This run uses the IHP SG13G2 PDK with a modified .lib file. The gates' delay, capacitance and power values were changed, so the results differ from those of the original IHP SG13G2. The other PDK files (.lef, .gds, wire RC) are unchanged.

===== src/rtl/ram_bus_driver_pkg.sv =====
`default_nettype none
// ============================================================================
//  Module   : ram_bus_driver_pkg
//  Brief    : Shared widths, FSM state encodings and helpers for the PSRAM driver.
//  Revision : 1.0 - initial release
// ============================================================================
package ram_bus_driver_pkg;

    localparam int c_RAM_ADDR_W = 23;
    localparam int c_RAM_DATA_W = 16;

    localparam int                    c_STATE_W = 3;
    localparam logic [c_STATE_W-1:0]  c_S_IDLE  = 3'd0;
    localparam logic [c_STATE_W-1:0]  c_S_ADDR  = 3'd1;
    localparam logic [c_STATE_W-1:0]  c_S_WAIT  = 3'd2;
    localparam logic [c_STATE_W-1:0]  c_S_DATA  = 3'd3;
    localparam logic [c_STATE_W-1:0]  c_S_RECOV = 3'd4;

    // Counter width able to hold 0..n-1, never narrower than one bit.
    function automatic int f_cnt_w(input int n);
        return (n > 1) ? $clog2(n) : 1;
    endfunction

endpackage
`default_nettype wire


===== src/rtl/ram_bus_driver_if.sv =====
`default_nettype none
// ============================================================================
//  Module   : ram_bus_driver_if
//  Brief    : Request, write/read data and PSRAM pin bundle of the bus driver.
//  Revision : 1.0 - initial release
// ============================================================================
interface ram_bus_driver_if #(
    parameter int BURST_W = 4
);
    import ram_bus_driver_pkg::*;

    logic                    req_valid;
    logic                    req_ready;
    logic                    req_write;
    logic [c_RAM_ADDR_W-1:0] req_addr;
    logic [BURST_W-1:0]      req_len;
    logic [c_RAM_DATA_W-1:0] wr_data;
    logic [1:0]              wr_ublb;
    logic                    wr_ready;
    logic [c_RAM_DATA_W-1:0] rd_data;
    logic                    rd_valid;
    logic                    busy;
    logic                    ram_clk;
    logic [c_RAM_ADDR_W-1:0] ram_a;
    logic [c_RAM_DATA_W-1:0] ram_d_out;
    logic                    ram_d_oe;
    logic [c_RAM_DATA_W-1:0] ram_d_in;
    logic                    ram_ce1;
    logic                    ram_ce2;
    logic                    ram_adv;
    logic                    ram_oe;
    logic                    ram_we;
    logic                    ram_ub;
    logic                    ram_lb;

    modport slave (
        input  req_valid, req_write, req_addr, req_len, wr_data, wr_ublb, ram_d_in,
        output req_ready, wr_ready, rd_data, rd_valid, busy, ram_clk, ram_a,
               ram_d_out, ram_d_oe, ram_ce1, ram_ce2, ram_adv, ram_oe, ram_we,
               ram_ub, ram_lb
    );

    modport master (
        output req_valid, req_write, req_addr, req_len, wr_data, wr_ublb, ram_d_in,
        input  req_ready, wr_ready, rd_data, rd_valid, busy, ram_clk, ram_a,
               ram_d_out, ram_d_oe, ram_ce1, ram_ce2, ram_adv, ram_oe, ram_we,
               ram_ub, ram_lb
    );

endinterface
`default_nettype wire


===== src/rtl/ram_bus_driver_clk_gen.sv =====
`default_nettype none
// ============================================================================
//  Module   : ram_bus_driver_clk_gen
//  Brief    : Divides mclk into the free-running ram_clk with rise/fall strobes.
//  Revision : 1.0 - initial release
// ============================================================================
module ram_bus_driver_clk_gen #(
    parameter int CLK_HALF = 4
) (
    input  wire  mclk,
    input  wire  reset_n,
    output logic ram_clk,
    output logic rise,
    output logic fall
);
    import ram_bus_driver_pkg::*;

    localparam int c_CNT_W = f_cnt_w(CLK_HALF);

    logic [c_CNT_W-1:0] r_cnt;
    logic               r_ram_clk;
    logic               w_term;

    assign w_term = (r_cnt == c_CNT_W'(CLK_HALF - 1));

    always_ff @(posedge mclk or negedge reset_n) begin
        if (!reset_n) begin
            r_cnt     <= '0;
            r_ram_clk <= 1'b0;
        end else if (w_term) begin
            r_cnt     <= '0;
            r_ram_clk <= ~r_ram_clk;
        end else begin
            r_cnt     <= r_cnt + 1'b1;
        end
    end

    // Strobes mark the mclk whose closing edge toggles ram_clk, so logic
    // updated on a strobe changes in step with the ram_clk edge.
    assign ram_clk = r_ram_clk;
    assign rise    = w_term & ~r_ram_clk;
    assign fall    = w_term &  r_ram_clk;

endmodule
`default_nettype wire


===== src/rtl/ram_bus_driver.sv =====
`default_nettype none
// ============================================================================
//  Module   : ram_bus_driver
//  Brief    : Turns single-request bursts into synchronous PSRAM bus waveforms.
//  Revision : 1.0 - initial release
// ============================================================================
module ram_bus_driver #(
    parameter int CLK_HALF = 4,
    parameter int LATENCY  = 3,
    parameter int BURST_W  = 4
) (
    input wire               mclk,
    input wire               reset_n,
    ram_bus_driver_if.slave  bus
);
    import ram_bus_driver_pkg::*;

    localparam int c_LAT_W   = f_cnt_w(LATENCY);
    localparam bit c_NO_WAIT = (LATENCY == 1);

    logic                    w_rise;
    logic                    w_fall;
    logic                    w_ram_clk;
    logic                    w_enter_data;
    logic                    w_next_word;
    logic                    w_wr_take;

    logic [c_STATE_W-1:0]    r_state;
    logic                    r_write;
    logic [c_RAM_ADDR_W-1:0] r_addr;
    logic [BURST_W-1:0]      r_len;
    logic [BURST_W-1:0]      r_word_cnt;
    logic [c_LAT_W-1:0]      r_lat_cnt;
    logic                    r_req_ready;
    logic                    r_busy;
    logic                    r_ce1;
    logic                    r_adv;
    logic                    r_oe;
    logic                    r_we;
    logic                    r_ub;
    logic                    r_lb;
    logic [c_RAM_ADDR_W-1:0] r_a;
    logic [c_RAM_DATA_W-1:0] r_d_out;
    logic                    r_d_oe;
    logic [c_RAM_DATA_W-1:0] r_rd_data;
    logic                    r_rd_valid;

    ram_bus_driver_clk_gen #(
        .CLK_HALF (CLK_HALF)
    ) u_clk_gen (
        .mclk    (mclk),
        .reset_n (reset_n),
        .ram_clk (w_ram_clk),
        .rise    (w_rise),
        .fall    (w_fall)
    );

    assign w_enter_data = w_fall & (((r_state == c_S_ADDR) & c_NO_WAIT) |
                                    ((r_state == c_S_WAIT) & (r_lat_cnt == '0)));
    assign w_next_word  = w_fall & (r_state == c_S_DATA) & (r_word_cnt != '0);
    assign w_wr_take    = r_write & (w_enter_data | w_next_word);

    always_ff @(posedge mclk or negedge reset_n) begin
        if (!reset_n) begin
            r_state     <= c_S_IDLE;
            r_write     <= 1'b0;
            r_addr      <= '0;
            r_len       <= '0;
            r_word_cnt  <= '0;
            r_lat_cnt   <= '0;
            r_req_ready <= 1'b1;
            r_busy      <= 1'b0;
            r_ce1       <= 1'b1;
            r_adv       <= 1'b1;
            r_oe        <= 1'b1;
            r_we        <= 1'b1;
            r_ub        <= 1'b1;
            r_lb        <= 1'b1;
            r_a         <= '0;
            r_d_out     <= '0;
            r_d_oe      <= 1'b0;
            r_rd_data   <= '0;
            r_rd_valid  <= 1'b0;
        end else begin
            r_rd_valid <= 1'b0;

            // A cleared req_ready while still in IDLE means a latched request
            // is waiting for the next ram_clk fall.
            if (r_req_ready && bus.req_valid) begin
                r_req_ready <= 1'b0;
                r_write     <= bus.req_write;
                r_addr      <= bus.req_addr;
                r_len       <= bus.req_len;
            end

            if (w_rise && (r_state == c_S_DATA) && !r_write) begin
                r_rd_data  <= bus.ram_d_in;
                r_rd_valid <= 1'b1;
            end

            if (w_fall) begin
                case (r_state)
                    c_S_IDLE: begin
                        if (!r_req_ready) begin
                            r_state <= c_S_ADDR;
                            r_busy  <= 1'b1;
                            r_ce1   <= 1'b0;
                            r_adv   <= 1'b0;
                            r_a     <= r_addr;
                            r_we    <= ~r_write;
                            r_oe    <= 1'b1;
                        end
                    end
                    c_S_ADDR: begin
                        r_adv <= 1'b1;
                        if (!c_NO_WAIT) begin
                            r_state   <= c_S_WAIT;
                            r_lat_cnt <= c_LAT_W'(LATENCY - 2);
                            if (!r_write) begin
                                r_oe <= 1'b0;
                                r_ub <= 1'b0;
                                r_lb <= 1'b0;
                            end
                        end
                    end
                    c_S_WAIT: begin
                        if (r_lat_cnt != '0) begin
                            r_lat_cnt <= r_lat_cnt - 1'b1;
                        end
                    end
                    c_S_DATA: begin
                        if (r_word_cnt == '0) begin
                            r_state <= c_S_RECOV;
                            r_ce1   <= 1'b1;
                            r_adv   <= 1'b1;
                            r_oe    <= 1'b1;
                            r_we    <= 1'b1;
                            r_ub    <= 1'b1;
                            r_lb    <= 1'b1;
                            r_a     <= '0;
                            r_d_out <= '0;
                            r_d_oe  <= 1'b0;
                        end else begin
                            r_word_cnt <= r_word_cnt - 1'b1;
                        end
                    end
                    c_S_RECOV: begin
                        r_state     <= c_S_IDLE;
                        r_busy      <= 1'b0;
                        r_req_ready <= 1'b1;
                    end
                    default: begin
                        r_state <= c_S_IDLE;
                    end
                endcase
            end

            if (w_enter_data) begin
                r_state    <= c_S_DATA;
                r_word_cnt <= r_len;
                if (!r_write) begin
                    r_oe <= 1'b0;
                    r_ub <= 1'b0;
                    r_lb <= 1'b0;
                end
            end

            // A zero byte-enable still drives the data; only UB/LB mask it.
            if (w_wr_take) begin
                r_d_out <= bus.wr_data;
                r_d_oe  <= 1'b1;
                r_ub    <= ~bus.wr_ublb[1];
                r_lb    <= ~bus.wr_ublb[0];
            end
        end
    end

    assign bus.req_ready = r_req_ready;
    assign bus.wr_ready  = w_wr_take;
    assign bus.rd_data   = r_rd_data;
    assign bus.rd_valid  = r_rd_valid;
    assign bus.busy      = r_busy;
    assign bus.ram_clk   = w_ram_clk;
    assign bus.ram_a     = r_a;
    assign bus.ram_d_out = r_d_out;
    assign bus.ram_d_oe  = r_d_oe;
    assign bus.ram_ce1   = r_ce1;
    assign bus.ram_ce2   = 1'b1;
    assign bus.ram_adv   = r_adv;
    assign bus.ram_oe    = r_oe;
    assign bus.ram_we    = r_we;
    assign bus.ram_ub    = r_ub;
    assign bus.ram_lb    = r_lb;

endmodule
`default_nettype wire


===== src/flat_wrapper.sv =====
// flat-port wrapper written by rule: the top's interface ports become plain ports
module ram_bus_driver_flat import ram_bus_driver_pkg::*;
#(
    parameter int CLK_HALF = 4,
    parameter int LATENCY  = 3,
    parameter int BURST_W  = 4
)
  (mclk, reset_n, bus_req_valid, bus_req_write, bus_req_addr, bus_req_len, bus_wr_data, bus_wr_ublb, bus_ram_d_in, bus_req_ready, bus_wr_ready, bus_rd_data, bus_rd_valid, bus_busy, bus_ram_clk, bus_ram_a, bus_ram_d_out, bus_ram_d_oe, bus_ram_ce1, bus_ram_ce2, bus_ram_adv, bus_ram_oe, bus_ram_we, bus_ram_ub, bus_ram_lb);
  ram_bus_driver_if #(.BURST_W(BURST_W)) bus_i ();
  input wire mclk;
  input wire reset_n;
  input wire logic [$bits(bus_i.req_valid)-1:0] bus_req_valid;
  input wire logic [$bits(bus_i.req_write)-1:0] bus_req_write;
  input wire logic [$bits(bus_i.req_addr)-1:0] bus_req_addr;
  input wire logic [$bits(bus_i.req_len)-1:0] bus_req_len;
  input wire logic [$bits(bus_i.wr_data)-1:0] bus_wr_data;
  input wire logic [$bits(bus_i.wr_ublb)-1:0] bus_wr_ublb;
  input wire logic [$bits(bus_i.ram_d_in)-1:0] bus_ram_d_in;
  output wire logic [$bits(bus_i.req_ready)-1:0] bus_req_ready;
  output wire logic [$bits(bus_i.wr_ready)-1:0] bus_wr_ready;
  output wire logic [$bits(bus_i.rd_data)-1:0] bus_rd_data;
  output wire logic [$bits(bus_i.rd_valid)-1:0] bus_rd_valid;
  output wire logic [$bits(bus_i.busy)-1:0] bus_busy;
  output wire logic [$bits(bus_i.ram_clk)-1:0] bus_ram_clk;
  output wire logic [$bits(bus_i.ram_a)-1:0] bus_ram_a;
  output wire logic [$bits(bus_i.ram_d_out)-1:0] bus_ram_d_out;
  output wire logic [$bits(bus_i.ram_d_oe)-1:0] bus_ram_d_oe;
  output wire logic [$bits(bus_i.ram_ce1)-1:0] bus_ram_ce1;
  output wire logic [$bits(bus_i.ram_ce2)-1:0] bus_ram_ce2;
  output wire logic [$bits(bus_i.ram_adv)-1:0] bus_ram_adv;
  output wire logic [$bits(bus_i.ram_oe)-1:0] bus_ram_oe;
  output wire logic [$bits(bus_i.ram_we)-1:0] bus_ram_we;
  output wire logic [$bits(bus_i.ram_ub)-1:0] bus_ram_ub;
  output wire logic [$bits(bus_i.ram_lb)-1:0] bus_ram_lb;
  assign bus_i.req_valid = bus_req_valid;
  assign bus_i.req_write = bus_req_write;
  assign bus_i.req_addr = bus_req_addr;
  assign bus_i.req_len = bus_req_len;
  assign bus_i.wr_data = bus_wr_data;
  assign bus_i.wr_ublb = bus_wr_ublb;
  assign bus_i.ram_d_in = bus_ram_d_in;
  assign bus_req_ready = bus_i.req_ready;
  assign bus_wr_ready = bus_i.wr_ready;
  assign bus_rd_data = bus_i.rd_data;
  assign bus_rd_valid = bus_i.rd_valid;
  assign bus_busy = bus_i.busy;
  assign bus_ram_clk = bus_i.ram_clk;
  assign bus_ram_a = bus_i.ram_a;
  assign bus_ram_d_out = bus_i.ram_d_out;
  assign bus_ram_d_oe = bus_i.ram_d_oe;
  assign bus_ram_ce1 = bus_i.ram_ce1;
  assign bus_ram_ce2 = bus_i.ram_ce2;
  assign bus_ram_adv = bus_i.ram_adv;
  assign bus_ram_oe = bus_i.ram_oe;
  assign bus_ram_we = bus_i.ram_we;
  assign bus_ram_ub = bus_i.ram_ub;
  assign bus_ram_lb = bus_i.ram_lb;
  ram_bus_driver #(.CLK_HALF(CLK_HALF), .LATENCY(LATENCY), .BURST_W(BURST_W)) u_core (.mclk(mclk), .reset_n(reset_n), .bus(bus_i));
endmodule

===== config.mk =====
export PLATFORM = ihp-sg13g2
export DESIGN_NAME = ram_bus_driver_flat
export DESIGN_NICKNAME = d
export VERILOG_FILES = /design/src/rtl/ram_bus_driver_pkg.sv /design/src/rtl/ram_bus_driver_if.sv /design/src/rtl/ram_bus_driver_clk_gen.sv /design/src/rtl/ram_bus_driver.sv /design/src/flat_wrapper.sv
export SDC_FILE = /design/constraint.sdc
export NUM_CORES = 1
export LEC_CHECK = 0
export ABC_AREA = 0
export ABC_CLOCK_PERIOD_IN_PS = 3600
export BUFFER_PORTS_ARGS = -buffer_cell sg13g2_buf_2
export CAP_MARGIN = 20
export CORE_ASPECT_RATIO = 1.2
export CORE_MARGIN = 20
export CORE_UTILIZATION = 46
export DETAILED_ROUTE_END_ITERATION = 6
export HOLD_SLACK_MARGIN = 0.02
export LIB_FILES = /design/modified/sg13g2_stdcell_typ_1p20V_25C.lib
export PLACE_DENSITY = 0.73
export SLEW_MARGIN = 25
export SYNTH_ARGS = -nofsm -noshare
export SYNTH_HDL_FRONTEND = slang
export SYNTH_SLANG_ARGS = --single-unit

===== constraint.sdc =====
create_clock -name mclk -period 3.6 [get_ports mclk]
set_input_delay 1.08 -clock mclk [delete_from_list [all_inputs] [get_ports mclk]]
set_output_delay 1.08 -clock mclk [all_outputs]
set_load 0.01 [all_outputs]

===== ihp-sg13g2_excerpts/config.mk =====
# Excerpt of ihp-sg13g2/config.mk
# The design's config.mk overrides what is set with ?=.
export DONT_USE_CELLS += \
sg13g2_lgcp_1 \
sg13g2_sighold \
sg13g2_slgcp_1 \
sg13g2_dfrbp_2
export CORE_MARGIN ?= 17.5
export PLACE_DENSITY ?= 0.65
export MIN_ROUTING_LAYER    ?= Metal2
export MAX_ROUTING_LAYER    ?= Metal5

===== ihp-sg13g2_excerpts/tech.lef =====
# Excerpt of ihp-sg13g2/lef/sg13g2_tech.lef
LAYER Metal2
  TYPE ROUTING ;
  DIRECTION VERTICAL ;
  PITCH 0.48 ;
  WIDTH 0.20 ;
END Metal2
LAYER Metal3
  TYPE ROUTING ;
  DIRECTION HORIZONTAL ;
  PITCH 0.42 ;
  WIDTH 0.20 ;
END Metal3
LAYER Metal4
  TYPE ROUTING ;
  DIRECTION VERTICAL ;
  PITCH 0.48 ;
  WIDTH 0.20 ;
END Metal4
LAYER Metal5
  TYPE ROUTING ;
  DIRECTION HORIZONTAL ;
  PITCH 0.42 ;
  WIDTH 0.20 ;
END Metal5
# Excerpt of ihp-sg13g2/lef/sg13g2_stdcell.lef
SITE CoreSite
  CLASS CORE ;
  SIZE 0.48 BY 3.78 ;
END CoreSite

===== ihp-sg13g2_excerpts/setRC.tcl =====
# Excerpt of ihp-sg13g2/setRC.tcl
# kohm/um and pF/um, for estimates until the routed wires are extracted.
set_layer_rc -layer Metal2 -resistance 2.53519E-03 -capacitance 1.69121E-04
set_layer_rc -layer Metal3 -resistance 1.54329E-03 -capacitance 1.82832E-04
set_layer_rc -layer Metal4 -resistance 6.31424E-04 -capacitance 1.66454E-04
set_layer_rc -layer Metal5 -resistance 6.84051E-04 -capacitance 8.57431E-05
set_wire_rc -signal -resistance 2.07259E-03 -capacitance 1.73072E-04
set_wire_rc -clock -resistance 2.48603E-03 -capacitance 1.44812E-04

===== ihp-sg13g2_excerpts/modified/cells.lib =====
/* modified .lib: these are not the original PDK's values */
/* Excerpt of the modified library that the flow read. Cells: for some kinds of gate, the type with
   the most total area after synthesis of the first run. It also covers part of the worst setup path
   after layout of the first run. Some of that path's arcs have their delay table, with only the
   index points near the path's slews and loads. Where several tables fit an arc's edges, the
   slowest sets its delay; tables that set no delay on this path are left out. The other tables are
   samples, cut to their first index points. Everything else is left out. */
/* /design/modified/sg13g2_stdcell_typ_1p20V_25C.lib (modified) */
library (sg13g2_stdcell_typ_1p20V_25C) {
  delay_model : table_lookup;
  capacitive_load_unit (1,pf);
  leakage_power_unit : "1pW";
  time_unit : "1ns";
  voltage_unit : "1V";
  nom_voltage : 1.2;
  power_lut_template (POWER_7x7ds1) {
    variable_1 : input_transition_time;
    variable_2 : total_output_net_capacitance;
  }
  lu_table_template (TIMING_DELAY_7x7ds1) {
    variable_1 : input_net_transition;
    variable_2 : total_output_net_capacitance;
  }
  power_lut_template (passive_POWER_7x1ds1) {
    variable_1 : input_transition_time;
  }
  cell (sg13g2_a21oi_1) {
    area : 9.072;
    pin (Y) {
      direction : "output";
      function : "!((A1*A2)+B1)";
      timing () {
        related_pin : "B1";
        timing_sense : negative_unate;
        timing_type : combinational;
        when : "(A1 * !A2)";
        cell_fall (TIMING_DELAY_7x7ds1) {
          index_1 ("0.0966, 0.174, 0.3294, 0.6408");
          index_2 ("0.001, 0.0234");
          values ( \
            "0.0471319, 0.12896", \
            "0.0595374, 0.16587", \
            "0.0755031, 0.221229", \
            "0.0966185, 0.302392" \
          );
        }
      }
    }
    pin (A1) {
      direction : "input";
      capacitance : 0.00331531;
      rise_capacitance : 0.00328451;
      fall_capacitance : 0.00334611;
    }
    pin (A2) {
      direction : "input";
      capacitance : 0.00335444;
      rise_capacitance : 0.0034054;
      fall_capacitance : 0.00330348;
    }
    pin (B1) {
      direction : "input";
      capacitance : 0.00316612;
      rise_capacitance : 0.00324368;
      fall_capacitance : 0.00308857;
    }
  }
  cell (sg13g2_a22oi_1) {
    area : 10.8486;
    cell_leakage_power : 205.52;
    pin (Y) {
      direction : "output";
      function : "!((A1*A2)+(B1*B2))";
      internal_power () {
        related_pin : "B2";
        rise_power (POWER_7x7ds1) {
          index_1 ("0.0186, 0.0966, 0.174");
          index_2 ("0.001, 0.0234, 0.039");
          values ( \
            "0.00208456, 0.0022814, 0.0022719", \
            "0.00187124, 0.00209925, 0.00214792", \
            "0.00191345, 0.00208361, 0.00207674" \
          );
        }
      }
    }
    pin (A1) {
      direction : "input";
      capacitance : 0.00341397;
      rise_capacitance : 0.00338863;
      fall_capacitance : 0.00343932;
    }
    pin (A2) {
      direction : "input";
      capacitance : 0.00340526;
      rise_capacitance : 0.00346177;
      fall_capacitance : 0.00334876;
    }
    pin (B1) {
      direction : "input";
      capacitance : 0.00334166;
      rise_capacitance : 0.00349256;
      fall_capacitance : 0.00319077;
    }
    pin (B2) {
      direction : "input";
      capacitance : 0.00331693;
      rise_capacitance : 0.00338667;
      fall_capacitance : 0.0032472;
    }
  }
  cell (sg13g2_and3_1) {
    area : 12.7008;
    cell_leakage_power : 149.595;
    pin (X) {
      direction : "output";
      function : "(A*B*C)";
      timing () {
        related_pin : "A";
        timing_sense : positive_unate;
        timing_type : combinational;
        cell_rise (TIMING_DELAY_7x7ds1) {
          index_1 ("0.0186, 0.0966, 0.174");
          index_2 ("0.001, 0.0234, 0.039");
          values ( \
            "0.106082, 0.195299, 0.247176", \
            "0.143606, 0.233425, 0.285641", \
            "0.170922, 0.262552, 0.314794" \
          );
        }
      }
    }
    pin (A) {
      direction : "input";
      capacitance : 0.00253572;
      rise_capacitance : 0.0025286;
      fall_capacitance : 0.00254283;
    }
    pin (B) {
      direction : "input";
      capacitance : 0.00251441;
      rise_capacitance : 0.00255653;
      fall_capacitance : 0.00247229;
    }
    pin (C) {
      direction : "input";
      capacitance : 0.00252248;
      rise_capacitance : 0.00257661;
      fall_capacitance : 0.00246835;
    }
  }
  cell (sg13g2_buf_1) {
    area : 7.2576;
    pin (X) {
      direction : "output";
      function : "A";
      timing () {
        related_pin : "A";
        timing_sense : positive_unate;
        timing_type : combinational;
        cell_rise (TIMING_DELAY_7x7ds1) {
          index_1 ("0.0966, 0.174");
          index_2 ("0.0234, 0.039, 0.0648");
          values ( \
            "0.192504, 0.248809, 0.34145", \
            "0.220305, 0.276502, 0.3693" \
          );
        }
      }
    }
    pin (A) {
      direction : "input";
      capacitance : 0.00215022;
      rise_capacitance : 0.00217809;
      fall_capacitance : 0.00212235;
    }
  }
  cell (sg13g2_buf_16) {
    area : 45.36;
    cell_leakage_power : 3006.3;
    pin (X) {
      direction : "output";
      function : "A";
    }
    pin (A) {
      direction : "input";
      capacitance : 0.0161974;
      rise_capacitance : 0.016469;
      fall_capacitance : 0.0159258;
    }
  }
  cell (sg13g2_dfrbpq_1) {
    area : 48.9888;
    cell_leakage_power : 862.772;
    pin (Q) {
      direction : "output";
      function : "IQ";
      timing () {
        related_pin : "CLK";
        timing_sense : non_unate;
        timing_type : rising_edge;
        cell_rise (TIMING_DELAY_7x7ds1) {
          index_1 ("0.0186, 0.0966");
          index_2 ("0.001, 0.0234");
          values ( \
            "0.237594, 0.336765", \
            "0.294702, 0.394747" \
          );
        }
      }
    }
    pin (CLK) {
      direction : "input";
      capacitance : 0.00265889;
      rise_capacitance : 0.00285058;
      fall_capacitance : 0.00243526;
      internal_power () {
        rise_power (passive_POWER_7x1ds1) {
          index_1 ("0.0186, 0.0966, 0.174");
          values ( \
            "0.00740136, 0.00714254, 0.00716022" \
          );
        }
      }
    }
    pin (D) {
      direction : "input";
      capacitance : 0.00136284;
      rise_capacitance : 0.00135315;
      fall_capacitance : 0.00137253;
    }
    pin (RESET_B) {
      direction : "input";
      capacitance : 0.00488319;
      rise_capacitance : 0.00489273;
      fall_capacitance : 0.00487524;
    }
    ff (IQ,IQN) {
      clear : "RESET_B'";
      clocked_on : "CLK";
      next_state : "D";
    }
  }
  cell (sg13g2_inv_1) {
    area : 5.4432;
    cell_leakage_power : 68.6735;
    pin (Y) {
      direction : "output";
      function : "!(A)";
      timing () {
        related_pin : "A";
        timing_sense : negative_unate;
        timing_type : combinational;
        cell_rise (TIMING_DELAY_7x7ds1) {
          index_1 ("0.0186, 0.0966");
          index_2 ("0.001, 0.0234, 0.039");
          values ( \
            "0.0255002, 0.105272, 0.15889", \
            "0.0493934, 0.15795, 0.213704" \
          );
        }
      }
    }
    pin (A) {
      direction : "input";
      capacitance : 0.00283878;
      rise_capacitance : 0.00289001;
      fall_capacitance : 0.00278755;
    }
  }
  cell (sg13g2_mux2_1) {
    area : 18.144;
    cell_leakage_power : 411.386;
    pin (X) {
      direction : "output";
      function : "(!S*A0)+(S*A1)";
      timing () {
        related_pin : "A0";
        timing_sense : positive_unate;
        timing_type : combinational;
        cell_rise (TIMING_DELAY_7x7ds1) {
          index_1 ("0.0186, 0.0966");
          index_2 ("0.001, 0.0234, 0.039");
          values ( \
            "0.0769849, 0.1458, 0.189055", \
            "0.111591, 0.18073, 0.22408" \
          );
        }
      }
      internal_power () {
        related_pin : "S";
        rise_power (POWER_7x7ds1) {
          index_1 ("0.0186, 0.0966");
          index_2 ("0.001, 0.0234");
          values ( \
            "0.00816909, 0.00851163", \
            "0.00808689, 0.00841206" \
          );
        }
      }
    }
    pin (A0) {
      direction : "input";
      capacitance : 0.00258591;
      rise_capacitance : 0.0026254;
      fall_capacitance : 0.00254641;
    }
    pin (A1) {
      direction : "input";
      capacitance : 0.00268269;
      rise_capacitance : 0.00272202;
      fall_capacitance : 0.00264336;
    }
    pin (S) {
      direction : "input";
      capacitance : 0.00469679;
      rise_capacitance : 0.00473983;
      fall_capacitance : 0.00465375;
    }
  }
  cell (sg13g2_nand2_1) {
    area : 7.2576;
    cell_leakage_power : 85.3079;
    pin (Y) {
      direction : "output";
      function : "!(A*B)";
    }
    pin (A) {
      direction : "input";
      capacitance : 0.00337654;
      rise_capacitance : 0.00342534;
      fall_capacitance : 0.00332774;
    }
    pin (B) {
      direction : "input";
      capacitance : 0.0034844;
      rise_capacitance : 0.00362236;
      fall_capacitance : 0.00334643;
    }
  }
  cell (sg13g2_nand2b_2) {
    area : 14.5152;
    pin (Y) {
      direction : "output";
      function : "!(!A_N*B)";
      timing () {
        related_pin : "B";
        timing_sense : negative_unate;
        timing_type : combinational;
        cell_fall (TIMING_DELAY_7x7ds1) {
          index_1 ("0.174, 0.3294");
          index_2 ("0.001, 0.0468, 0.078");
          values ( \
            "0.0578337, 0.198005, 0.266725", \
            "0.0730706, 0.252194, 0.332377" \
          );
        }
      }
    }
    pin (A_N) {
      direction : "input";
      capacitance : 0.00257363;
      rise_capacitance : 0.00261155;
      fall_capacitance : 0.00253572;
    }
    pin (B) {
      direction : "input";
      capacitance : 0.00657032;
      rise_capacitance : 0.0066788;
      fall_capacitance : 0.00646184;
    }
  }
  cell (sg13g2_nor2b_1) {
    area : 9.072;
    cell_leakage_power : 134.166;
    pin (Y) {
      direction : "output";
      function : "!(A+!B_N)";
    }
    pin (A) {
      direction : "input";
      capacitance : 0.00298195;
      rise_capacitance : 0.00305733;
      fall_capacitance : 0.00290657;
    }
    pin (B_N) {
      direction : "input";
      capacitance : 0.00231125;
      rise_capacitance : 0.00234205;
      fall_capacitance : 0.00228045;
    }
  }
  cell (sg13g2_nor4_1) {
    area : 10.8864;
    pin (Y) {
      direction : "output";
      function : "!(A+B+C+D)";
      timing () {
        related_pin : "C";
        timing_sense : negative_unate;
        timing_type : combinational;
        cell_rise (TIMING_DELAY_7x7ds1) {
          index_1 ("0.0186, 0.0966, 0.174");
          index_2 ("0.001, 0.0234");
          values ( \
            "0.0956788, 0.357257", \
            "0.119135, 0.382579", \
            "0.135776, 0.406571" \
          );
        }
      }
    }
    pin (A) {
      direction : "input";
      capacitance : 0.00304648;
      rise_capacitance : 0.00301145;
      fall_capacitance : 0.00308151;
    }
    pin (B) {
      direction : "input";
      capacitance : 0.00306306;
      rise_capacitance : 0.00305375;
      fall_capacitance : 0.00307236;
    }
    pin (C) {
      direction : "input";
      capacitance : 0.00303178;
      rise_capacitance : 0.00304589;
      fall_capacitance : 0.00301765;
    }
    pin (D) {
      direction : "input";
      capacitance : 0.00288924;
      rise_capacitance : 0.00298295;
      fall_capacitance : 0.00279554;
    }
  }
  cell (sg13g2_o21ai_1) {
    area : 9.072;
    cell_leakage_power : 200.091;
    pin (Y) {
      direction : "output";
      function : "!((A1+A2)*B1)";
      timing () {
        related_pin : "A1";
        timing_sense : negative_unate;
        timing_type : combinational;
        cell_rise (TIMING_DELAY_7x7ds1) {
          index_1 ("0.0186, 0.0966, 0.174");
          index_2 ("0.001, 0.0234, 0.039");
          values ( \
            "0.0695152, 0.232572, 0.344223", \
            "0.0991622, 0.266273, 0.378219", \
            "0.118439, 0.295116, 0.407471" \
          );
        }
      }
    }
    pin (A1) {
      direction : "input";
      capacitance : 0.00411329;
      rise_capacitance : 0.0042263;
      fall_capacitance : 0.00400028;
    }
    pin (A2) {
      direction : "input";
      capacitance : 0.00407553;
      rise_capacitance : 0.0043036;
      fall_capacitance : 0.00384747;
    }
    pin (B1) {
      direction : "input";
      capacitance : 0.00391575;
      rise_capacitance : 0.00402554;
      fall_capacitance : 0.00380596;
    }
  }
  cell (sg13g2_or3_1) {
    area : 12.7008;
    cell_leakage_power : 251.161;
    pin (X) {
      direction : "output";
      function : "(A+B+C)";
      timing () {
        related_pin : "A";
        timing_sense : positive_unate;
        timing_type : combinational;
        cell_rise (TIMING_DELAY_7x7ds1) {
          index_1 ("0.0186, 0.0966, 0.174");
          index_2 ("0.001, 0.0234, 0.039");
          values ( \
            "0.0555185, 0.113689, 0.15128", \
            "0.0906801, 0.14919, 0.186746", \
            "0.114586, 0.174035, 0.211558" \
          );
        }
      }
    }
    pin (A) {
      direction : "input";
      capacitance : 0.00215321;
      rise_capacitance : 0.00216199;
      fall_capacitance : 0.00214444;
    }
    pin (B) {
      direction : "input";
      capacitance : 0.00209793;
      rise_capacitance : 0.00212844;
      fall_capacitance : 0.00206743;
    }
    pin (C) {
      direction : "input";
      capacitance : 0.00199456;
      rise_capacitance : 0.00207449;
      fall_capacitance : 0.00191463;
    }
  }
  cell (sg13g2_tiehi) {
    area : 7.2576;
    cell_leakage_power : 118.455;
    pin (L_HI) {
      direction : "output";
      function : "1";
    }
  }
  cell (sg13g2_xnor2_1) {
    area : 14.5152;
    cell_leakage_power : 188.924;
    pin (Y) {
      direction : "output";
      function : "!(A^B)";
      timing () {
        related_pin : "A";
        timing_sense : non_unate;
        timing_type : combinational;
        cell_rise (TIMING_DELAY_7x7ds1) {
          index_1 ("0.0186, 0.0966");
          index_2 ("0.001, 0.0234");
          values ( \
            "0.0799623, 0.27403", \
            "0.120449, 0.321317" \
          );
        }
      }
    }
    pin (A) {
      direction : "input";
      capacitance : 0.00567801;
      rise_capacitance : 0.00571153;
      fall_capacitance : 0.00564449;
    }
    pin (B) {
      direction : "input";
      capacitance : 0.00513919;
      rise_capacitance : 0.00516071;
      fall_capacitance : 0.00511768;
    }
  }
}

The following results are with the modified .lib, not the original.
Word-level counts from Yosys, hierarchy flattened
Cells that the tools add are included.

Add/sub/neg operators: 3. Equality and inequality tests: 12. Multiplexer cells: 56. Bitwise logic cells: 12. Reduce and logical (&&, ||, !) cells: 25.

Operators with widths (count): 16-bit two-way mux (4); 23-bit two-way mux (2); 23-bit one-hot mux with 2 select lines (1); 1-bit two-way mux (30); 2-bit nonzero test (9); 4-bit two-way mux (4); 3-bit two-way mux (4); 3-bit one-hot mux with 4 select lines (1); 3-bit AND reduction (4); 4-bit AND reduction (3); 1-bit one-hot mux with 2 select lines (5); 1-bit bitwise AND (7); 3-bit by 2-bit == test with 1-bit output (second input constant) (2); 2-bit != test (second input constant) (3); 3-bit by 2-bit != test with 1-bit output (second input constant) (2); 1-bit one-hot mux with 3 select lines (2); 4-bit logical NOT (1); 2-bit two-way mux (2); 2-bit by 1-bit != test with 1-bit output (second input constant) (2); 1-bit inverter (4); 2-bit one-hot mux with 2 select lines (1); 4-bit nonzero test (1); 4-bit by 1-bit subtractor with 4-bit output (second input constant) (1); 3-bit by 1-bit == test with 1-bit output (second input constant) (1); other kinds (10) (12).

Bits in registers: 105. Input port bits: 65. Output and inout port bits: 68. Logic and storage cells: 129.

Longest topological paths before layout
Gate-level depths: netlist of the first run.

Depth after elaboration: 8. Depth in mapped cells: 7. Mapped depth without buffers: 5.

Modules after synthesis
Synthesis of the first run repeated with hierarchy kept, for this count alone.

Cells, all modules: 350. Area total of the unflattened synthesis: 7763.9 µm².

Modules (own cells, without submodules): ram_bus_driver (instances 1, cells an instance 341, area an instance 7551.6 µm², sequential area each 4996.9 µm²); ram_bus_driver_clk_gen (instances 1, cells an instance 9, area an instance 212.3 µm², sequential area each 147.0 µm²).

Worst setup path after synthesis of the first run
Ideal clock, no wire load.

Path type: reg2out. From: reg u_core.r_state[1]. To: out bus_wr_ready. Arrival time: 1.149 ns. Data required time: 2.520 ns. Slack: 1.371 ns. Cell stages (with the launch flop): 7. Cell sequence: dfrbpq_1 > buf_16 > nand2b_2 > nor4_2 > a21oi_1 > nor4_1 > buf_2.

Longest elaborated chain between the ends: 5. Elaborated cells between the ends (all ways): 8. Classes of those cells: 2 x eq/ne; 6 x bitwise.

RTL lines: start, declared (line ram_bus_driver.sv:28) `logic [c_STATE_W-1:0] r_state;`; start signal, assigned (line ram_bus_driver.sv:65) `r_state <= c_S_IDLE;`; start signal, assigned (line ram_bus_driver.sv:105) `r_state <= c_S_ADDR;`; start signal, assigned (line ram_bus_driver.sv:117) `r_state <= c_S_WAIT;`; 3-bit by 2-bit == test with 1-bit output, on equally long branches (line ram_bus_driver.sv:59, ram_bus_driver.sv:60); 1-bit bitwise AND, on equally long branches (line ram_bus_driver.sv:59, ram_bus_driver.sv:60); 1-bit bitwise AND, on equally long branches (line ram_bus_driver.sv:58, ram_bus_driver.sv:60); 1-bit bitwise OR * (line ram_bus_driver.sv:61) `assign w_wr_take = r_write & (w_enter_data | w_next_word);`; 1-bit bitwise AND * (line ram_bus_driver.sv:61); end, declared (line flat_wrapper.sv:20) `output wire logic [$bits(bus_i.wr_ready)-1:0] bus_wr_ready;`.

Every way passes the cells marked *; elsewhere a longest branch is shown, timed or not.

Worst setup path after layout of the first run
Same ends and word-level chain as after synthesis.

Cells and area after synthesis of the first run, for the excerpt's cell types
Instances and area: dfrbpq_1 (count 105, area 5143.8 µm²); mux2_1 (count 35, area 635.0 µm²); a22oi_1 (count 29, area 314.6 µm²); inv_1 (count 41, area 223.2 µm²); o21ai_1 (count 17, area 154.2 µm²); nor2b_1 (count 16, area 145.2 µm²); buf_16 (count 3, area 136.1 µm²); a21oi_1 (count 12, area 108.9 µm²); nand2_1 (count 12, area 87.1 µm²); buf_1 (count 7, area 50.8 µm²); nor4_1 (count 4, area 43.5 µm²); and3_1 (count 3, area 38.1 µm²); xnor2_1 (count 2, area 29.0 µm²); nand2b_2 (count 1, area 14.5 µm²); or3_1 (count 1, area 12.7 µm²); tiehi (count 1, area 7.3 µm²); types not in the excerpt (16) (count 71, area 872.7 µm²); total (count 360, area 8016.7 µm²).

Cell delays on the worst setup path of the routed design of the first run
Extracted parasitics: loads include the wires, and delays are computed at the effective capacitance, not at the whole load.

Path type: reg2out. Clock arrival at the launching flip-flop: 0.3792 ns.

Arcs: dfrbpq_1 (arc CLK to Q, transitions rise to rise, input wire delay 0.0000 ns, input transition 0.0387 ns, load capacitance 0.0224 pF, cell delay 0.3470 ns); buf_1 (arc A to X, transitions rise to rise, input wire delay 0.0001 ns, input transition 0.1487 ns, load capacitance 0.0355 pF, cell delay 0.2548 ns); nand2b_2 (arc B to Y, transitions rise to fall, input wire delay 0.0003 ns, input transition 0.1941 ns, load capacitance 0.0092 pF, cell delay 0.0856 ns); nor4_2 (arc D to Y, transitions fall to rise, input wire delay 0.0001 ns, input transition 0.0630 ns, load capacitance 0.0341 pF, cell delay 0.2715 ns); a21oi_1 (arc B1 to Y, transitions rise to fall, input wire delay 0.0004 ns, input transition 0.3282 ns, load capacitance 0.0094 pF, cell delay 0.1299 ns); nor4_1 (arc C to Y, transitions fall to rise, input wire delay 0.0001 ns, input transition 0.1081 ns, load capacitance 0.0040 pF, cell delay 0.1571 ns); buf_1 (arc A to X, transitions rise to rise, input wire delay 0.0000 ns, input transition 0.1507 ns, load capacitance 0.0373 pF, cell delay 0.2617 ns); buf_2 (arc A to X, transitions rise to rise, input wire delay 0.0008 ns, input transition 0.2036 ns, load capacitance 0.0149 pF, cell delay 0.1891 ns).

Arrival time: 2.0778 ns. Data required time: 2.5200 ns. Slack: 0.4422 ns.

The following results are with the modified .lib, not the original.
==> run_results.csv, run 1 <==
group,metric,value,unit
routing,route.metal3.wl,7000,um
routing,wl_metal4,239,um
clock_tree,post_cts_resized,0,
timing,setup_violations,0,
pwr,p_switching,0.000446,W
critical_path,crit_start,"u_core.r_state[1]",
layout,final_common_cell,"buf_2",
timing,period_minus_slack,3160,ps
pwr,pwr-share-clk,0.390,
grt,grt_pass1_vias,3387,
pwr,seq_power_share,0.525,
placed_design,place.gp.congestion,0.549,
timing,rsz0062_at_grt,"false",
critical_path,arrival,2080,ps
floorplan,die_area,29600,sq um
clock_tree,clock_sinks,105,
hold_path,hp-class,"flip-flop to flip-flop",
critical_path,crit_path_frequent_cell,"buf_1",
timing,fin_skew,5.59,ps
layout,areaGrowthSynthToFinish,24.6,%
timing,drv_slew,0,
layout,nets,596,
layout,fin_cells,536,
pwr,leakage,978,nW
timing,hold_viol_final,0,
clock_tree,postCtsSetupRepairBufs,0,
layout,layout_common_cells,"133 x buf_2, 105 x dfrbpq_1, 48 x inv_1, 39 x buf_1, 35 x mux2_1",
clock_tree,clk_pin_slew,40,ps
clock_tree,cts_max_level,4,
critical_path,slowest_delay,350,ps
routing,viasPerCell,5.88,
synthesis,yosys-top-cells-area,"dfrbpq_1 64%, mux2_1 7.9%, a22oi_1 3.9%",
layout,n_antenna_cell,0,
critical_path,cp_slowest_cell,"dfrbpq_1",
floorplan,die_x,161,um
grt,grt_pass1_wl,23000,um
floorplan,num_rows,37,
synthesis,yosys_warnings,1,
routing,metal2_length,7820,um
layout,post-route-util,0.595,
routing,drt_iter0_markers,130,
synthesis,synth_cell_types,32,
status,status,"complete, but fails checks",
grt,grt_overflow_total,0,
timing,period_share,0.877,
routing,wire_per_inst,28.1,um
synthesis,avgSynthCellArea,22.3,sq um
floorplan,ios,133,
timing,fmax,317,MHz
floorplan,fp.dieH,185,um
grt,antenna_found_initial,0,
synthesis,syn_nets,425,
synthesis,seq_area_frac_synth,0.642,
status,violations,"fanout limit",
timing,drv_fanout,1,
routing,drc_errors,0,
floorplan,taps,0,
clock_tree,max-clock-path-buffers,2,
timing,timing.slew.headroom,0.840,
synthesis,synth_seq_cells,105,
clock_tree,cts_buffers,17,
routing,firstDrtPassIters,4,
grt,grt_max_degree,17,
timing,setup_ws,442,ps
layout,fin_area,9990,sq um
grt,track_usage,0.0683,
critical_path,crit_chain,"buf_1, nand2b_2, nor4_2, a21oi_1, nor4_1, buf_1, buf_2",
critical_path,start_kind,"flip-flop",
placed_design,port_buffers,131,
layout,drive_above_1_share,0.302,
flow_run,drv_cap,0,
floorplan,initial_core_util,0.478,
clock_tree,clk_latency,380,ps
floorplan,core_area,16800,sq um
pwr,ir_drop,0.00511,V
layout,fillCellCount,851,
synthesis,syn-cell-area,8020,sq um
synthesis,synth_top_area_cell,"dfrbpq_1",
clock_tree,hold_buffers,0,
timing,tightest_slew,402,ps
hold_path,min_from,"u_core.r_len[0]",
placed_design,dp_slack,877,ps
routing,vias,3154,
clock_tree,cts_root_buf,"buf_8",
pwr,combPwrFrac,0.085,
synthesis,synth_cells,360,
critical_path,crit_path_end_kind,"output port",
critical_path,rr_startpoint,"u_core.r_state[1]",
critical_path,required,2520,ps
routing,ant_nets,0,
critical_path,cp_max_fo,8,
synthesis,synth_top_area_frac,0.642,
placed_design,place_area,9200,sq um
timing,setup_tns,0,ps
pwr,switching_share,0.203,
clock_tree,cts_tree,"built",
pwr,p_int,0.00175,W
routing,wl,15100,um
critical_path,worstSetupPathType,"flip-flop to output port",
placed_design,hpwl,12000,um
pwr,power_per_cell_area,220,nW/um^2
placed_design,dpl.cell_count,512,
==> through the flow <==
stage	total power, W	hold slack (ps)
2_1_floorplan	0.00126	390
3_5_place_dp	0.00135	419
4_1_cts	0.00222	435
5_1_grt	0.00228	447
6_report	0.00219	430
3_3_place_gp	0.00134	391
==> worst paths after layout <==
| kind | end | cells past startpoint | slack (ps) |
|---|---|---|---|
| hold reg to reg | u_core.r_word_cnt[0] | 2 | 430 |
| hold / removal | u_core.r_word_cnt[0] | 2 | 430 |
| setup reg to reg | u_core.bus.ram_d_out[1] | 9 | 1250 |
| max in group asynchronous | u_core.r_lat_cnt[1] | 4 | 1670 |
| min in group asynchronous | u_core.r_addr[10] | 1 | 1030 |
| setup / recovery | bus_wr_ready | 7 | 440 |
==> metal layers <==
layer | GRT usage | share of wire | vias to the layer above
Metal1 | - | - | 1674
Metal2 | 0.165 | 0.52 | 1424
Metal3 | 0.115 | 0.46 | 56
Metal4 | 0 | 0.016 | 0
Metal5 | 0 | 0 | -
==> Yosys cell counts (all sizes together) <==
master	count
dfrbpq	105
o21ai	17
nand3b	1
nand2b	4
xnor2	2
a21o	21
nor4	7
and2	2
and3	3
nand4	1
xor2	1
or3	1
tiehi	1
buf	20
inv	41
a22oi	29
nor2	11
mux2	42
a221oi	3
nor2b	16
nor3	5
nand2	12
a21oi	13
nand3	2
==> state kept, by name, indices dropped and copies added, names as in the netlist <==
name	cells
u_core.r_write	1
u_core.r_len	4
u_core.bus.ram_d_out	16
u_core.bus.rd_valid	1
u_core.bus.ram_ub	1
u_core.bus.req_ready	1
u_core.bus.busy	1
u_core.r_word_cnt	4
u_core.bus.ram_we	1
u_core.bus.ram_lb	1
u_core.r_state	3
u_core.bus.ram_oe	1
u_core.bus.ram_a	23
u_core.bus.ram_d_oe	1
u_core.u_clk_gen.ram_clk	1
u_core.bus.rd_data	16
u_core.r_lat_cnt	2
u_core.bus.ram_adv	1
u_core.u_clk_gen.r_cnt	2
u_core.bus.ram_ce1	1
u_core.r_addr	23
==> worst max-delay path: cells and delay by family (launching register included) <==
kind,cells,cell delay (ps)
and+or+nand+nor,3,520
DFF,1,350
buffers and inverters,3,700
AOI/OAI and AO/OA,1,130
==> layout make-up <==
cell class                      count  area, sq um  share of cell area
Clock buffer                       17          749              0.0750
Clock inverter                      7         38.1             0.00381
Inverter                           41          223              0.0223
Multi-Input combinational cell    193         2340               0.234
Sequential cell                   105         5140               0.515
Tie cell                            1         7.26            0.000726
Timing Repair Buffer              172         1490               0.149
==> power groups by stage <==
stage | clock network [W] | logic, W | registers (W)
CTS | 0.000875 | 0.000192 | 0.00115
floorplan | 0 | 0.0000872 | 0.00117
global route | 0.000913 | 0.000208 | 0.00116
global placement | 0 | 0.000185 | 0.00116
detailed placement | 0 | 0.000190 | 0.00116
finish | 0.000855 | 0.000187 | 0.00115
==> logic make-up after synthesis <==
group / Yosys count / synth area share
muxes: 42 / 0.0966
DFF: 105 / 0.642
buffers and inverters: 61 / 0.0656
other: 1 / 0.000905
xor gates and xnor gates: 3 / 0.00543
and+or+nand+nor: 65 / 0.0772
AOI/OAI and AO/OA: 83 / 0.113
Power figures use the tool's default switching activity.
==> inputs of run 2 (changes only) <==
--- a/config.mk
+++ b/config.mk
@@ -12,6 +12,7 @@
 export CORE_ASPECT_RATIO = 1.2
 export CORE_MARGIN = 20
 export CORE_UTILIZATION = 46
+export CTS_BUF_LIST = sg13g2_buf_4 sg13g2_buf_8
 export DETAILED_ROUTE_END_ITERATION = 6
 export HOLD_SLACK_MARGIN = 0.02
 export LIB_FILES = /design/modified/sg13g2_stdcell_typ_1p20V_25C.lib
@@ -19,4 +20,5 @@
 export SLEW_MARGIN = 25
 export SYNTH_ARGS = -nofsm -noshare
 export SYNTH_HDL_FRONTEND = slang
+export SYNTH_HIERARCHICAL = 1
 export SYNTH_SLANG_ARGS = --single-unit
The following results are with the modified .lib, not the original.
==> run_results.csv, run 2 <==
group,metric,value,unit
status,status,"complete, but fails checks",
status,violations,"fanout limit",
clock_tree,cts_max_level,4,
timing,fmax,322,MHz
grt,grt_max_degree,17,
floorplan,die_x,159,um
grt,antenna_found_initial,0,
timing,hold_viol_final,0,
clock_tree,clock_sinks,105,
clock_tree,max-clock-path-buffers,2,
floorplan,fp.dieH,182,um
routing,ant_nets,0,
timing,rsz0062_at_grt,"false",
layout,fin_area,9440,sq um
layout,seqCellArea,5140,sq um
synthesis,avgSynthCellArea,22.2,sq um
clock_tree,cts_buffers,17,
routing,firstDrtPassIters,4,
synthesis,yosys-top-cells-area,"dfrbpq_1 66%, mux2_1 10%, a22oi_1 6.3%",
clock_tree,cts_root_buf,"buf_4",
critical_path,crit_path_end_kind,"output port",
critical_path,rr_startpoint,"u_core/u_clk_gen/r_cnt[0]",
layout,multi_input_area,2070,sq um
critical_path,cp_max_fo,8,
clock_tree,cts_tree,"built",
timing,period_share,0.863,
routing,drc_errors,0,
pwr,power_per_cell_area,199,nW/um^2
floorplan,die_area,28900,sq um
timing,setup_violations,0,
synthesis,synth_top_area_cell,"dfrbpq_1",
floorplan,taps,0,
layout,nets,586,
pwr,ir_drop,0.00523,V
layout,fillCellCount,820,
synthesis,synth_seq_cells,105,
hold_path,hp-class,"flip-flop to flip-flop",
routing,wl,14800,um
floorplan,core_area,16100,sq um
timing,timing.slew.headroom,0.820,
critical_path,worstSetupPathType,"flip-flop to output port",
clock_tree,clk_pin_slew,50,ps
grt,grt_overflow_total,0,
critical_path,start_kind,"flip-flop",
critical_path,endpoint,"bus_wr_ready",
placed_design,place.gp.congestion,0.558,
critical_path,required,2520,ps
grt,grt_pass1_wl,22400,um
floorplan,num_rows,36,
critical_path,arrival,2030,ps
flow_run,drv_cap,0,
synthesis,synthFlopType,"dfrbpq_1",
timing,setup_tns,0,ps
timing,drv_fanout,1,
synthesis,yosys_warnings,5,
placed_design,place_area,9010,sq um
synthesis,synth_cell_types,34,
layout,areaGrowthSynthToFinish,21.5,%
layout,layout_common_cells,"133 x buf_2, 105 x dfrbpq_1, 64 x inv_1, 45 x a22oi_1, 44 x mux2_1",
pwr,leakage,939,nW
critical_path,crit_start,"u_core/r_state[0]",
synthesis,seq_area_frac_synth,0.663,
timing,drv_slew,0,
layout,n_antenna_cell,0,
timing,fin_skew,5.88,ps
synthesis,syn-cell-area,7770,sq um
routing,wire_per_inst,28.2,um
synthesis,synth_cells,350,
grt,grt_pass1_vias,3294,
floorplan,initial_core_util,0.483,
synthesis,synthMostInstantiatedCell,"dfrbpq_1",
timing,tightest_slew,452,ps
placed_design,port_buffers,131,
clock_tree,post_cts_resized,0,
critical_path,r2r_cells,8,
synthesis,syn_nets,415,
critical_path,rrSetupSlack,1190,ps
grt,track_usage,0.0698,
layout,drive_above_1_share,0.297,
floorplan,ios,133,
clock_tree,postCtsSetupRepairBufs,0,
synthesis,synthTopCellsByCount,"105 x dfrbpq_1, 57 x inv_1, 45 x a22oi_1, 44 x mux2_1, 17 x o21ai_1",
routing,viasPerCell,5.90,
placed_design,hpwl,11900,um
timing,period_minus_slack,3110,ps
layout,post-route-util,0.587,
critical_path,worst_r2r_endpoint,"u_core/bus.ram_a[5]",
routing,drt_iter0_markers,146,
synthesis,synth_top_area_frac,0.663,
clock_tree,clk_latency,450,ps
layout,final_common_cell,"buf_2",
clock_tree,hold_buffers,0,
routing,vias,3104,
run 2: cell count changes in the layout (fill, tap and decap cells not counted), moves of 3 or more:
cell     change
a21o_1      -18
a22oi_1     +16
buf_16      -16
inv_1       +16
buf_8       +15
nor2b_1     -13
mux2_1       +9
mux2_2       -7
nor2_1       -6
buf_1        -3
run 2: how the worst min path moves through the flow:
stage	from	endpoint	slack, ps	cells past startpoint
finish	u_core/bus.busy	u_core/bus.busy	420	2
global route	u_core/bus.busy	u_core/bus.busy	440	2
CTS	u_core/bus.busy	u_core/bus.busy	430	2
detailed placement	u_core/bus.busy	u_core/bus.busy	400	2
global placement	u_core/bus.busy	u_core/bus.busy	390	2
floorplan	u_core/r_len[3]	u_core/r_word_cnt[3]	380	2
run 2: stage by stage:
stage / setup slack, ps / hold WS, ps / power, W / std cells
2_1_floorplan: 1450 / 377 / 0.00126 / 350
3_3_place_gp: 1060 / 394 / 0.00135 / 502
3_5_place_dp: 977 / 405 / 0.00135 / 502
4_1_cts: 458 / 429 / 0.00190 / 526
5_1_grt: 291 / 441 / 0.00196 / 526
6_report: 492 / 421 / 0.00188 / 526
run 2: cell type report:
cell class / instances / area share
clock buffers: 17 / 0.0415
inverters: 58 / 0.0336
multi-input cells: 169 / 0.220
flip-flops and latches: 105 / 0.545
repair buffers: 169 / 0.156
clock inverters: 7 / 0.00404
tie cells: 1 / 0.000769
run 2: worst max-delay path, stage by stage (launching register included):
cell	delay, ps
dfrbpq_1	310
buf_1	250
nand3b_1	300
nand2b_1	190
a21oi_1	300
buf_2	220
run 2: cells by family (layout without fill, tap and decap cells):
family,count (synthesis),count (layout),share of synthesized area
other cells,1,1,0.000935
xor+xnor,2,2,0.00374
simple gates,45,45,0.0559
flops,105,105,0.663
compound gates,78,78,0.104
buf+inv,75,251,0.0699
mux,44,44,0.103
run 2: power by group:
| part | internal (W) | switching (W) |
|---|---|---|
| Sequential | 0.00112 | 0.0000362 |
| Combinational | 0.0000790 | 0.000104 |
| Clock | 0.000277 | 0.000263 |
| Total | 0.00147 | 0.000403 |
run 2: per-layer routing:
metal	vias to the layer above	routed length, um	global-route usage
Metal1	1631	-	-
Metal3	50	6780	0.114
Metal5	-	0	0
Metal4	0	256	0
Metal2	1423	7790	0.172
